`config.mk`:
```
export PLATFORM = ihp-sg13g2
export DESIGN_NAME = decimal_counter_4d
export DESIGN_NICKNAME = d
export VERILOG_FILES = /design/src/rtl/decimal_counter_4d.sv
export SDC_FILE = /design/constraint.sdc
export NUM_CORES = 1
export LEC_CHECK = 0
export ABC_AREA = 1
export BUFFER_PORTS_ARGS = -buffer_cell sg13g2_buf_2
export CAP_MARGIN = 5
export CORE_AREA = 22 22 85 88
export CTS_CLUSTER_DIAMETER = 80
export DETAILED_ROUTE_END_ITERATION = 7
export DIE_AREA = 0 0 107 110
export PLACE_DENSITY = 0.71
export SLEW_MARGIN = 20
export SYNTH_ARGS = -nofsm -noshare
export SYNTH_HDL_FRONTEND = slang
export SYNTH_SLANG_ARGS = --single-unit
```
`constraint.sdc`:
```
create_clock -name iClk -period 1.65 [get_ports iClk]
set_clock_uncertainty 0.05 [all_clocks]
set_input_delay 0.33 -clock iClk [delete_from_list [all_inputs] [get_ports iClk]]
set_output_delay 0.33 -clock iClk [all_outputs]
set_load 0.005 [all_outputs]
```
`src/rtl/decimal_counter_4d.sv`:
```
// Four-digit BCD event counter driven by a same-domain divided tick; wraps at MAX_COUNT.
// Optional down counting is compiled in when COUNT_DOWN_EN is defined.
module decimal_counter_4d #(
  parameter int unsigned MAX_COUNT = 9999
) (
  input  logic        iClk,
  input  logic        iRst,
  input  logic        iTick,
  input  logic        iEnable,
  input  logic        iClear,
  input  logic        iDown,
  output logic [15:0] oBcd,
  output logic        oCarry
);

  localparam int unsigned DIGITS  = 4;
  localparam int unsigned DIGIT_W = 4;
  localparam int unsigned BCD_W   = DIGITS * DIGIT_W;

  // Decimal integer to packed BCD, evaluated at elaboration for the wrap value.
  function automatic logic [BCD_W-1:0] to_bcd(input int unsigned n);
    logic [BCD_W-1:0] r;
    int unsigned      v;
    r = '0;
    v = n;
    for (int i = 0; i < DIGITS; i++) begin
      r[i*DIGIT_W +: DIGIT_W] = DIGIT_W'(v % 10);
      v = v / 10;
    end
    return r;
  endfunction

  localparam logic [BCD_W-1:0] MAX_BCD = to_bcd(MAX_COUNT);

  // Ripple increment; a digit at 9 (or any out-of-range nibble) rolls to 0 and carries on.
  function automatic logic [BCD_W-1:0] bcd_inc(input logic [BCD_W-1:0] v);
    logic [BCD_W-1:0]   r;
    logic [DIGIT_W-1:0] d;
    logic               cy;
    r  = v;
    cy = 1'b1;
    for (int i = 0; i < DIGITS; i++) begin
      d = v[i*DIGIT_W +: DIGIT_W];
      if (cy) begin
        if (d >= DIGIT_W'(9)) begin
          d = '0;
        end else begin
          d  = d + DIGIT_W'(1);
          cy = 1'b0;
        end
      end
      r[i*DIGIT_W +: DIGIT_W] = d;
    end
    return r;
  endfunction

`ifdef COUNT_DOWN_EN
  // Ripple decrement; a digit at 0 rolls to 9 and borrows from the next one.
  function automatic logic [BCD_W-1:0] bcd_dec(input logic [BCD_W-1:0] v);
    logic [BCD_W-1:0]   r;
    logic [DIGIT_W-1:0] d;
    logic               bw;
    r  = v;
    bw = 1'b1;
    for (int i = 0; i < DIGITS; i++) begin
      d = v[i*DIGIT_W +: DIGIT_W];
      if (bw) begin
        if (d == '0) begin
          d = DIGIT_W'(9);
        end else if (d > DIGIT_W'(9)) begin
          d  = DIGIT_W'(9);
          bw = 1'b0;
        end else begin
          d  = d - DIGIT_W'(1);
          bw = 1'b0;
        end
      end
      r[i*DIGIT_W +: DIGIT_W] = d;
    end
    return r;
  endfunction
`else
  logic down_unused;
  assign down_unused = iDown;
`endif

  logic             tick_q, tick_d;
  logic [BCD_W-1:0] bcd_q, bcd_d;
  logic             carry_q, carry_d;
  logic             tick_evt_c;

  // Next-state: clear beats an enabled event; tick history always follows iTick.
  always_comb begin
    tick_d     = iTick;
    tick_evt_c = iTick & ~tick_q;
    bcd_d      = bcd_q;
    carry_d    = 1'b0;
    if (iClear) begin
      bcd_d = '0;
    end else if (tick_evt_c && iEnable) begin
`ifdef COUNT_DOWN_EN
      if (iDown) begin
        if (bcd_q == '0) begin
          bcd_d   = MAX_BCD;
          carry_d = 1'b1;
        end else begin
          bcd_d = bcd_dec(bcd_q);
        end
      end else
`endif
      begin
        if (bcd_q >= MAX_BCD) begin
          bcd_d   = '0;
          carry_d = 1'b1;
        end else begin
          bcd_d = bcd_inc(bcd_q);
        end
      end
    end
  end

  always_ff @(posedge iClk or negedge iRst) begin
    if (!iRst) begin
      tick_q  <= 1'b0;
      bcd_q   <= '0;
      carry_q <= 1'b0;
    end else begin
      tick_q  <= tick_d;
      bcd_q   <= bcd_d;
      carry_q <= carry_d;
    end
  end

  assign oBcd   = bcd_q;
  assign oCarry = carry_q;

endmodule

```
==> results.md, run 1 <==
- Via density: 5.39
- N_diodes: 0
- Worst hold slack: 183 ps
- DRT Wirelength: 3360 um
- Crit path launch type: flop
- Via count: 867
- IO Count: 23
- TritonRoute pass-1 iters: 4
- NumNets Final: 167
- Largest net degree at the start of global routing: 9
- Finish-stage setup viols: 0
- Site Rows: 17
- RSZ-0062 raised after global routing: no
- DRT antenna net count: 0
- Peak VDD IR: 3710 uV
- N_taps: 0
- Number of max-cap violations: 0
- Period utilization: 0.884
- Slowest CP cell: nand3b_1
- DIE HEIGHT: 110 um
- Yosys warns: 1
- CTS tree: built
- # H-tree levels: 2
- Clock latency on the worst-skew pair: 190 ps
- Worst min path class: in -> reg
- CP cell instances: o21ai_1 -> nand2_1 -> nand2_1 -> nand2_2 -> a21oi_2 -> nand3b_1 -> nand2_2 -> nand2_1 -> nand2_1
- Relative max-transition margin: 0.887
- Fin. max-slew vios: 0
- Overflow after GRT: 0
- Critical path's largest stage delay: 290 ps
- Vias in the first global route: 883
- Status: complete, no violations
- Syn Area/Cell: 14.3 sq um
- Final Critical Period: 1460 ps
- GPL Wtd Cong: 0.484
- Clock root buffer: buf_2
- Drt drc: 0
- Average routed wire per standard cell: 20.9 um
- CP Max Fanout: 6
- Pwr/cell area: 670 mW/mm^2
- Crit. End Element: flop
- Detailed placement HPWL: 2610 um
- Sink Count: 18
- Flop pwr share: 0.609
- Total CTS buffers: 5
- Crit path DAT: 1480 ps
- Clock power frac: 0.111
- Internal power: 1.01 mW
- Hold Buf Count CTS: 0
- Worst slew pin tran: 284 ps
- Cell repeated most along the worst path: nand2_1
- Die Span X: 107 um
- Final hold violation count: 0
- Combinational share of power: 0.280
- Sw Share: 0.279
- Max-fanout violation count: 0
- FMAX: 0.686 GHz
- Area Growth Syn to Fin: 14.8%
- Syn_nets: 134
- Core footprint: 0.00404 sq mm
- Global-route usage over all layers: 0.0427
- Post-Syn Area: 0.00183 sq mm
- Buffers on Ports: 21
- Sequential-to-total area share from yosys stat: 0.483
- Drt first-iter violations: 27
- Kind of critical path: reg -> reg
- Yosys cell types: 18
- Leakage: 127 nW
- P_sw: 0.392 mW
- Global-route wire length before repair: 5320 um
- Data required time of the worst path: 1670 ps
- Yosys reg bits: 18
- Starting Density: 0.452
- Gate Count Post-Synth: 128
- Setup TNS: 0 ps
- Top FF cell, synth: dfrbpq_1
- Share of cells above drive strength 1: 0.236
- Worst-path clk slew: 60 ps
- Die area: 0.0118 sq mm
- Clock Path Buffers: 2
- Initial antenna violation count: 0
==> stage by stage <==
step / cells / power (mW) / setup slack, ps / util / instance area [sq um]
CTS: 159 / 1.42 / 150 / 0.515 / 2080
global placement: 152 / 1.24 / 223 / 0.501 / 2020
finish: 161 / 1.41 / 192 / 0.519 / 2100
floorplan: 128 / 1.09 / 406 / - / 1830
detailed placement: 152 / 1.26 / 160 / 0.501 / 2020
global route: 161 / 1.50 / 38.0 / 0.519 / 2100
==> flip-flops by register name, summed over array words and instances, names as in the netlist <==
signal  count
oCarry      1
oBcd       16
tick_q      1
==> layout make-up <==
cell class	count	area [sq um]
timing repair buffer	27	238
fill	257	1940
sequential	18	882
clock inverter	2	10.9
multi-input combinational	93	835
inverter	16	87.1
clock buffer	5	45.4
==> synth_stat cells (2+ instances only) <==
library cell / instances / share of area
inv_1: 16 / 0.048
nor3_1: 8 / 0.040
nand3_1: 9 / 0.045
o21ai_1: 8 / 0.040
nand2b_1: 2 / 0.0099
nand3b_1: 2 / 0.014
nor2_1: 18 / 0.071
a21oi_1: 4 / 0.020
xnor2_1: 5 / 0.040
dfrbpq_1: 18 / 0.48
nand2_2: 7 / 0.042
nand2_1: 24 / 0.095
nor2b_1: 2 / 0.0099
==> power by group through the flow <==
| stage | combinational [mW] | clock [mW] | sequential, mW |
|---|---|---|---|
| floorplan | 0.246 | 0 | 0.847 |
| CTS | 0.400 | 0.163 | 0.856 |
| detailed placement | 0.396 | 0 | 0.865 |
| global placement | 0.385 | 0 | 0.855 |
| global route | 0.448 | 0.183 | 0.868 |
| finish | 0.394 | 0.156 | 0.856 |
==> worst max-delay path: cells and delay by family, from the launching register on <==
family             cells  cell delay [ps]
AOI/OAI and AO/OA      2              290
DFF                    1              240
and+or+nand+nor        7              750
==> layout by cell type (no fill, tap or decap) <==
master,n
dfrbpq_1,18
nand3b_1,2
nor2_1,18
a21oi_2,1
nand3_1,9
nor3_1,8
nor2_2,1
nand2_1,24
mux2_1,1
buf_2,28
nand2b_1,2
a21oi_1,4
nor2b_1,2
nor2b_2,1
xnor2_1,5
buf_1,4
nand2_2,7
inv_1,18
o21ai_1,8
==> repair_timing <==
action                                 4_1_cts  5_1_grt
setup endpoints to repair                    0        4
setup buffers                                0        2
endpoints found under the hold margin        0        0
gates resized for setup                      0        0
==> logic make-up after synthesis <==
| group | after synthesis | share of synthesized area |
|---|---|---|
| XOR/XNOR | 5 | 0.0397 |
| AND/OR/NAND/NOR | 74 | 0.340 |
| multiplexers | 1 | 0.00993 |
| flip-flops | 18 | 0.483 |
| AO/OA/AOI/OAI | 13 | 0.0675 |
| buffers and inverters | 17 | 0.0606 |
==> final timing paths <==
path | depth (start not counted) | from | slack [ps] | endpoint
min in group asynchronous | 1 | iRst | 280 | oBcd[14]$_DFFE_PN0P_
min | 1 | iTick | 180 | tick_q$_DFF_PN0_
min reg2reg | 2 | oBcd[15]$_DFFE_PN0P_ | 270 | oBcd[15]$_DFFE_PN0P_
max in group asynchronous | 2 | iRst | 980 | oBcd[1]$_DFFE_PN0P_
max reg2reg | 9 | oBcd[5]$_DFFE_PN0P_ | 190 | oBcd[14]$_DFFE_PN0P_
max | 9 | oBcd[5]$_DFFE_PN0P_ | 190 | oBcd[14]$_DFFE_PN0P_
==> routing by layer <==
layer   global-route usage  wire length (um)  vias to the layer above
Metal3              0.0675              1460                        9
Metal1                   -                 -                      488
Metal5                   0                 0                        -
Metal4                   0                60                        0
Metal2               0.107              1850                      370
Power figures use the tool's default switching activity.
==> run 2, diff against run 1 <==
CORE_AREA = unset   (was 22 22 85 88)
CORE_MARGIN = 22   (was unset)
CORE_UTILIZATION = 30   (was unset)
DIE_AREA = unset   (was 0 0 107 110)
PLACE_DENSITY = unset   (was 0.71)
==> run 2 against run 1 <==
Sequential share of layout area is 0.073 points lower. Wire length down 6.8%. Flip-flop and latch count unchanged. Cell area rose by 0.17%. Hold slack improved by 1.3 ps. Largest power group unchanged. Critical path depth up 4. Via count decreased by 3.8%. Fmax about the same. Count of clock-buffer cells in the layout stayed put. Register-to-register slack hardly changed. Critical endpoint is now oBcd[11]$_DFFE_PN0P_. Non-clock buffer count is 3 lower.
==> results.md, run 2 (synthesized netlist as in run 1, its figures left out) <==
- Status: complete, no violations (unchanged)
- Kind of critical path: reg -> reg (unchanged)
- Worst-path clk slew: 40 ps (was 60 ps)
- Buffers on Ports: 21 (unchanged)
- Place WS: 187 ps (was 160 ps)
- Number of max-cap violations: 0 (unchanged)
- Data required time of the worst path: 1660 ps (was 1670 ps)
- Fin. max-slew vios: 0 (unchanged)
- Global-route usage over all layers: 0.0305 (was 0.0427)
- Die area: 0.0149 sq mm (was 0.0118 sq mm)
- DRT antenna net count: 0 (unchanged)
- FMAX: 0.685 GHz (was 0.686 GHz)
- Min-Delay Startpoint: iTick (unchanged)
- # H-tree levels: 2 (unchanged)
- Clock power frac: 0.148 (was 0.111)
- Area Growth Syn to Fin: 15.0% (was 14.8%)
- Site Rows: 20 (was 17)
- Total CTS buffers: 5 (unchanged)
- Slowest CP cell: dfrbpq_1 (was nand3b_1)
- Global-route wire length before repair: 4820 um (was 5320 um)
- Worst hold slack: 184 ps (was 183 ps)
- Area taken by multi-input logic gates: 835 sq um (unchanged)
- Starting Density: 0.311 (was 0.452)
- Drt drc: 0 (unchanged)
- N_taps: 0 (unchanged)
- Leakage: 240 nW (was 127 nW)
- Peak VDD IR: 3780 uV (was 3710 uV)
- # fillers: 410 (was 257)
- Largest net degree at the start of global routing: 9 (unchanged)
- Final hold violation count: 0 (unchanged)
- Crit. End Element: flop (unchanged)
- Worst slew pin tran: 238 ps (was 284 ps)
- P_sw: 0.383 mW (was 0.392 mW)
- Final Critical Period: 1460 ps (about the same)
- GPL Wtd Cong: 0.473 (was 0.484)
- CP Max Fanout: 8 (was 6)
- CP cell instances: nor2_1 -> nand2_1 -> nand2_2 -> nor2_1 -> nand2_1 -> nand2_2 -> nand2_2 -> nand3_1 -> nand2_2 -> nor2b_2 -> buf_2 -> nand2_1 -> o21ai_1 (was o21ai_1 -> nand2_1 -> nand2_1 -> nand2_2 -> a21oi_2 -> nand3b_1 -> nand2_2 -> nand2_1 -> nand2_1)
- Flop2flop setup slack: 190 ps (about the same)
- Via count: 834 (was 867)
- Clock Path Buffers: 2 (unchanged)
- Drt first-iter violations: 58 (was 27)
- Largest delay share family, worst path: simple AND/OR/NAND/NOR gates (unchanged)
- Commonest non-fill, non-tap cells in the layout: nand2_1, buf_2, nor2_1, inv_1, dfrbpq_1 (was buf_2, nand2_1, nor2_1, inv_1, dfrbpq_1)
- FF-to-FF path depth: 13 (was 9)
- Largest register FFs: 16 (unchanged)
- Die Span X: 122 um (was 107 um)
- Relative max-transition margin: 0.905 (was 0.887)
- Pwr/cell area: 689 mW/mm^2 (was 670 mW/mm^2)
- Reg2reg end: oBcd[11]$_DFFE_PN0P_ (was oBcd[14]$_DFFE_PN0P_)
- N_diodes: 0 (unchanged)
- DIE HEIGHT: 122 um (was 110 um)
- Worst Hold Path Cells: 1 (unchanged)
- Worst reg2reg startpoint: oBcd[5]$_DFFE_PN0P_ (unchanged)
- Via density: 5.28 (was 5.39)
- Setup bufs post-CTS: 0 (unchanged)
- Hold EP: tick_q$_DFF_PN0_ (unchanged)
- Flop pwr share: 0.590 (was 0.609)
- Share of cells above drive strength 1: 0.234 (was 0.236)
- Internal power: 1.06 mW (was 1.01 mW)
- Max-fanout violation count: 0 (unchanged)
- Period utilization: 0.884 (about the same)
- Combinational share of power: 0.262 (was 0.280)
- Crit path DAT: 1470 ps (was 1480 ps)
- Clock root buffer: buf_4 (was buf_2)
- Crit path launch type: flop (unchanged)
- Average routed wire per standard cell: 19.8 um (was 20.9 um)
- Sw Share: 0.265 (was 0.279)
- Worst min path class: in -> reg (unchanged)
- CTS tree: built (unchanged)
- # resized after CTS: 0 (unchanged)
- Hold Buf Count CTS: 0 (unchanged)
- RSZ-0062 raised after global routing: no (unchanged)
- Buf/Inv on CP: 1 (was 0)
- TritonRoute pass-1 iters: 3 (was 4)
- NumNets Final: 164 (was 167)
- Core footprint: 0.00588 sq mm (was 0.00404 sq mm)
- Sink Count: 18 (unchanged)
- Overflow after GRT: 0 (unchanged)
- Detailed placement HPWL: 2510 um (was 2610 um)
- Commonest non-fill, non-tap cell in the layout: nand2_1 (was buf_2)
- Critical path's largest stage delay: 250 ps (was 290 ps)
- DRT Wirelength: 3140 um (was 3360 um)
- Finish-stage setup viols: 0 (unchanged)
- Clock latency on the worst-skew pair: 190 ps (about the same)
- Final setup margin: 191 ps (was 192 ps)
- Cell repeated most along the worst path: nand2_2 (was nand2_1)
- Initial antenna violation count: 0 (unchanged)
- Vias in the first global route: 791 (was 883)
- Storage element area: 882 sq um (unchanged)
- Setup TNS: 0 ps (unchanged)
- IO Count: 23 (unchanged)
## run 2: cell types whose count changed in the layout (fill, tap and decap cells not counted)
cell	before	now
buf_4	0	5
buf_1	4	2
buf_2	28	22
## run 2: metrics by stage
stage | std cells | util | total power, mW | area [sq um]
final | 158 | 0.357 | 1.45 | 2100
after detailed placement | 151 | 0.343 | 1.25 | 2020
after CTS | 158 | 0.357 | 1.47 | 2100
after global placement | 151 | 0.343 | 1.25 | 2020
after global routing | 158 | 0.357 | 1.54 | 2100
after floorplan | 128 | - | 1.09 | 1830
## run 2: worst max path at each step
| stage | startpoint | endpoint | slack (ps) | cells past startpoint |
|---|---|---|---|---|
| global placement | oBcd[5]$_DFFE_PN0P_ | oBcd[11]$_DFFE_PN0P_ | 200 | 13 |
| CTS | oBcd[5]$_DFFE_PN0P_ | oBcd[11]$_DFFE_PN0P_ | 170 | 13 |
| floorplan | oBcd[8]$_DFFE_PN0P_ | oBcd[14]$_DFFE_PN0P_ | 410 | 12 |
| detailed placement | oBcd[5]$_DFFE_PN0P_ | oBcd[11]$_DFFE_PN0P_ | 190 | 13 |
| global route | oBcd[5]$_DFFE_PN0P_ | oBcd[11]$_DFFE_PN0P_ | 30 | 13 |
| finish | oBcd[5]$_DFFE_PN0P_ | oBcd[11]$_DFFE_PN0P_ | 190 | 13 |
## run 2: layout make-up
cell class                      instances  share of cell area
Clock buffer                            5              0.0345
Clock inverter                          2             0.00518
Inverter                               16              0.0415
Multi-Input combinational cell         93               0.397
Sequential cell                        18               0.420
Timing Repair Buffer                   24               0.102
## run 2: power by group through the flow
stage          clock network, mW  logic (mW)  registers, mW
5_1_grt                    0.238       0.432          0.871
3_3_place_gp                   0       0.386          0.862
3_5_place_dp                   0       0.389          0.863
2_1_floorplan                  0       0.246          0.847
6_report                   0.215       0.379          0.855
4_1_cts                    0.221       0.390          0.858
## run 2: routing by layer
layer	vias to the layer above	part of all wire	track usage	wire, um
Metal1	482	-	-	-
Metal2	346	0.54	0.0770	1710
Metal3	6	0.45	0.0485	1410
Metal4	0	0.0064	0	20
Metal5	-	0	0	0
==> run 3, diff against run 2 <==
CORE_UTILIZATION = 40   (was 30)
==> run 3 against run 2 <==
Count of clock-buffer cells in the layout unchanged. Sequential share of layout area about the same. Flip-flop and latch count stayed put. Global-route usage up 1.0 points.
==> results.md, run 3 (synthesized netlist as in run 1, its figures left out) <==
- Commonest non-fill, non-tap cells in the layout: buf_2, nand2_1, nor2_1, inv_1, dfrbpq_1 (was nand2_1, buf_2, nor2_1, inv_1, dfrbpq_1)
- Site Rows: 17 (was 20)
- Initial antenna violation count: 0 (unchanged)
- Kind of critical path: reg -> reg (unchanged)
- Sink Count: 18 (unchanged)
- Via count: 873 (was 834)
- Hold Buf Count CTS: 0 (unchanged)
- Share of cells above drive strength 1: 0.228 (was 0.234)
- Buffers on Ports: 21 (unchanged)
- Worst Hold Path Cells: 1 (unchanged)
- Final Critical Period: 1430 ps (was 1460 ps)
- DIE HEIGHT: 112 um (was 122 um)
- Detailed placement HPWL: 2570 um (was 2510 um)
- Grt Metal2 use: 0.107 (was 0.0770)
- Relative max-transition margin: 0.891 (was 0.905)
- Clock root buffer: buf_2 (was buf_4)
- Fin cells: 162 (was 158)
- Metal4 usage: 0 (unchanged)
- Flop pwr share: 0.606 (was 0.590)
- Die area: 0.0125 sq mm (was 0.0149 sq mm)
- RSZ-0062 raised after global routing: no (unchanged)
- IO Count: 23 (unchanged)
- CP startpoint: oBcd[4]$_DFFE_PN0P_ (was oBcd[5]$_DFFE_PN0P_)
- Number of max-cap violations: 0 (unchanged)
- Worst min path class: in -> reg (unchanged)
- Internal power: 1.01 mW (was 1.06 mW)
- Global-route wire length before repair: 5550 um (was 4820 um)
- N_taps: 0 (unchanged)
- Area Growth Syn to Fin: 15.1% (was 15.0%)
- Fin. max-slew vios: 0 (unchanged)
- Min-Delay Startpoint: iTick (unchanged)
- Drt first-iter violations: 26 (was 58)
- GPL Wtd Cong: 0.496 (was 0.473)
- Setup TNS: 0 ps (unchanged)
- Drt drc: 0 (unchanged)
- Combinational share of power: 0.279 (was 0.262)
- FMAX: 0.699 GHz (was 0.685 GHz)
- Vias in the first global route: 931 (was 791)
- Clock power frac: 0.115 (was 0.148)
- FF-to-FF path depth: 14 (was 13)
- Final hold violation count: 0 (unchanged)
- CTS tree: built (unchanged)
- Peak VDD IR: 3650 uV (was 3780 uV)
- Total CTS buffers: 5 (unchanged)
- Clock latency on the worst-skew pair: 200 ps (was 190 ps)
- NumNets Final: 168 (was 164)
- Largest net degree at the start of global routing: 9 (unchanged)
- # fillers: 278 (was 410)
- Max-fanout violation count: 0 (unchanged)
- Leakage: 143 nW (was 240 nW)
- Via density: 5.39 (was 5.28)
- Crit path DAT: 1460 ps (was 1470 ps)
- Busiest grt layer: Metal2 (unchanged)
- DRT Wirelength: 3270 um (was 3140 um)
- Starting Density: 0.423 (was 0.311)
- # H-tree levels: 2 (unchanged)
- Dpl cells: 152 (was 151)
- Overflow after GRT: 0 (unchanged)
- N_diodes: 0 (unchanged)
- Global-route usage over all layers: 0.0410 (was 0.0305)
- Sw Share: 0.280 (was 0.265)
- Worst slew pin tran: 273 ps (was 238 ps)
- Core footprint: 0.00432 sq mm (was 0.00588 sq mm)
- Largest register FFs: 16 (unchanged)
- Crit path launch type: flop (unchanged)
- DRT antenna net count: 0 (unchanged)
- Data required time of the worst path: 1680 ps (was 1660 ps)
- Average routed wire per standard cell: 20.2 um (was 19.8 um)
- Commonest non-fill, non-tap cell in the layout: buf_2 (was nand2_1)
- Crit. End Element: flop (unchanged)
- Period utilization: 0.867 (was 0.884)
- Status: complete, no violations (unchanged)
- P_sw: 0.393 mW (was 0.383 mW)
- Metal3 GRT Util: 0.0628 (was 0.0485)
- Pwr/cell area: 669 mW/mm^2 (was 689 mW/mm^2)
- Finish-stage setup viols: 0 (unchanged)
- TritonRoute pass-1 iters: 4 (was 3)
- CP Max Fanout: 8 (unchanged)
- Worst reg2reg startpoint: oBcd[4]$_DFFE_PN0P_ (was oBcd[5]$_DFFE_PN0P_)
- Clock Path Buffers: 2 (unchanged)
- Worst-path clk slew: 60 ps (was 40 ps)
- Die Span X: 112 um (was 122 um)
- Worst hold slack: 184 ps (about the same)
## run 3: worst max-delay path, cell delays in order, from the launching register on
cell and delay (ps):
dfrbpq_1 250, inv_1 60, nand2_1 50, nand2_2 50, nor2_1 60, nand2_1 70, nand2_2 50, nand2_2 60
nand3_1 60, nand2_2 130, nor2b_2 110, buf_1 130, nand2_2 90, nand2_1 50, nand2_1 40
## run 3: repair_timing
item / 4_1_cts / 5_1_grt
endpoints found under the setup margin: 0 / 2
resized for setup: 0 / 0
setup buffers: 0 / 3
## run 3: area by class of cell
type	count	area (sq um)	area share
flip-flops and latches	18	882	0.419
multi-input cells	93	835	0.397
inverters	16	87.1	0.0414
clock buffers	5	45.4	0.0216
clock inverters	2	10.9	0.00518
repair buffers	28	243	0.116
## run 3: per-layer routing
metal	wire length, um	share of wire	up-vias
Metal2	1820	0.56	377
Metal1	-	-	488
Metal5	0	0	-
Metal4	25	0.0076	0
Metal3	1430	0.44	8
## run 3: stage by stage
stage	util	total power, mW	cell area [sq um]	worst slack, ps
2_1_floorplan	-	1.09	1830	406
3_3_place_gp	0.469	1.24	2020	204
3_5_place_dp	0.469	1.26	2020	175
4_1_cts	0.482	1.42	2080	152
5_1_grt	0.487	1.50	2100	48.6
6_report	0.487	1.41	2100	220
## run 3: final timing paths
path	to	slack, ps
max in group asynchronous	oBcd[8]$_DFFE_PN0P_	970
min in group asynchronous	oBcd[15]$_DFFE_PN0P_	270
worst max-delay path	oBcd[13]$_DFFE_PN0P_	220
worst min-delay path	tick_q$_DFF_PN0_	180
worst max register to register	oBcd[13]$_DFFE_PN0P_	220
worst min register to register	oBcd[15]$_DFFE_PN0P_	260
## run 3: power by group through the flow
stage	sequential [mW]	combinational [mW]	clock [mW]
global placement	0.855	0.388	0
CTS	0.852	0.400	0.164
finish	0.852	0.393	0.161
global route	0.865	0.450	0.189
detailed placement	0.861	0.397	0
floorplan	0.847	0.246	0
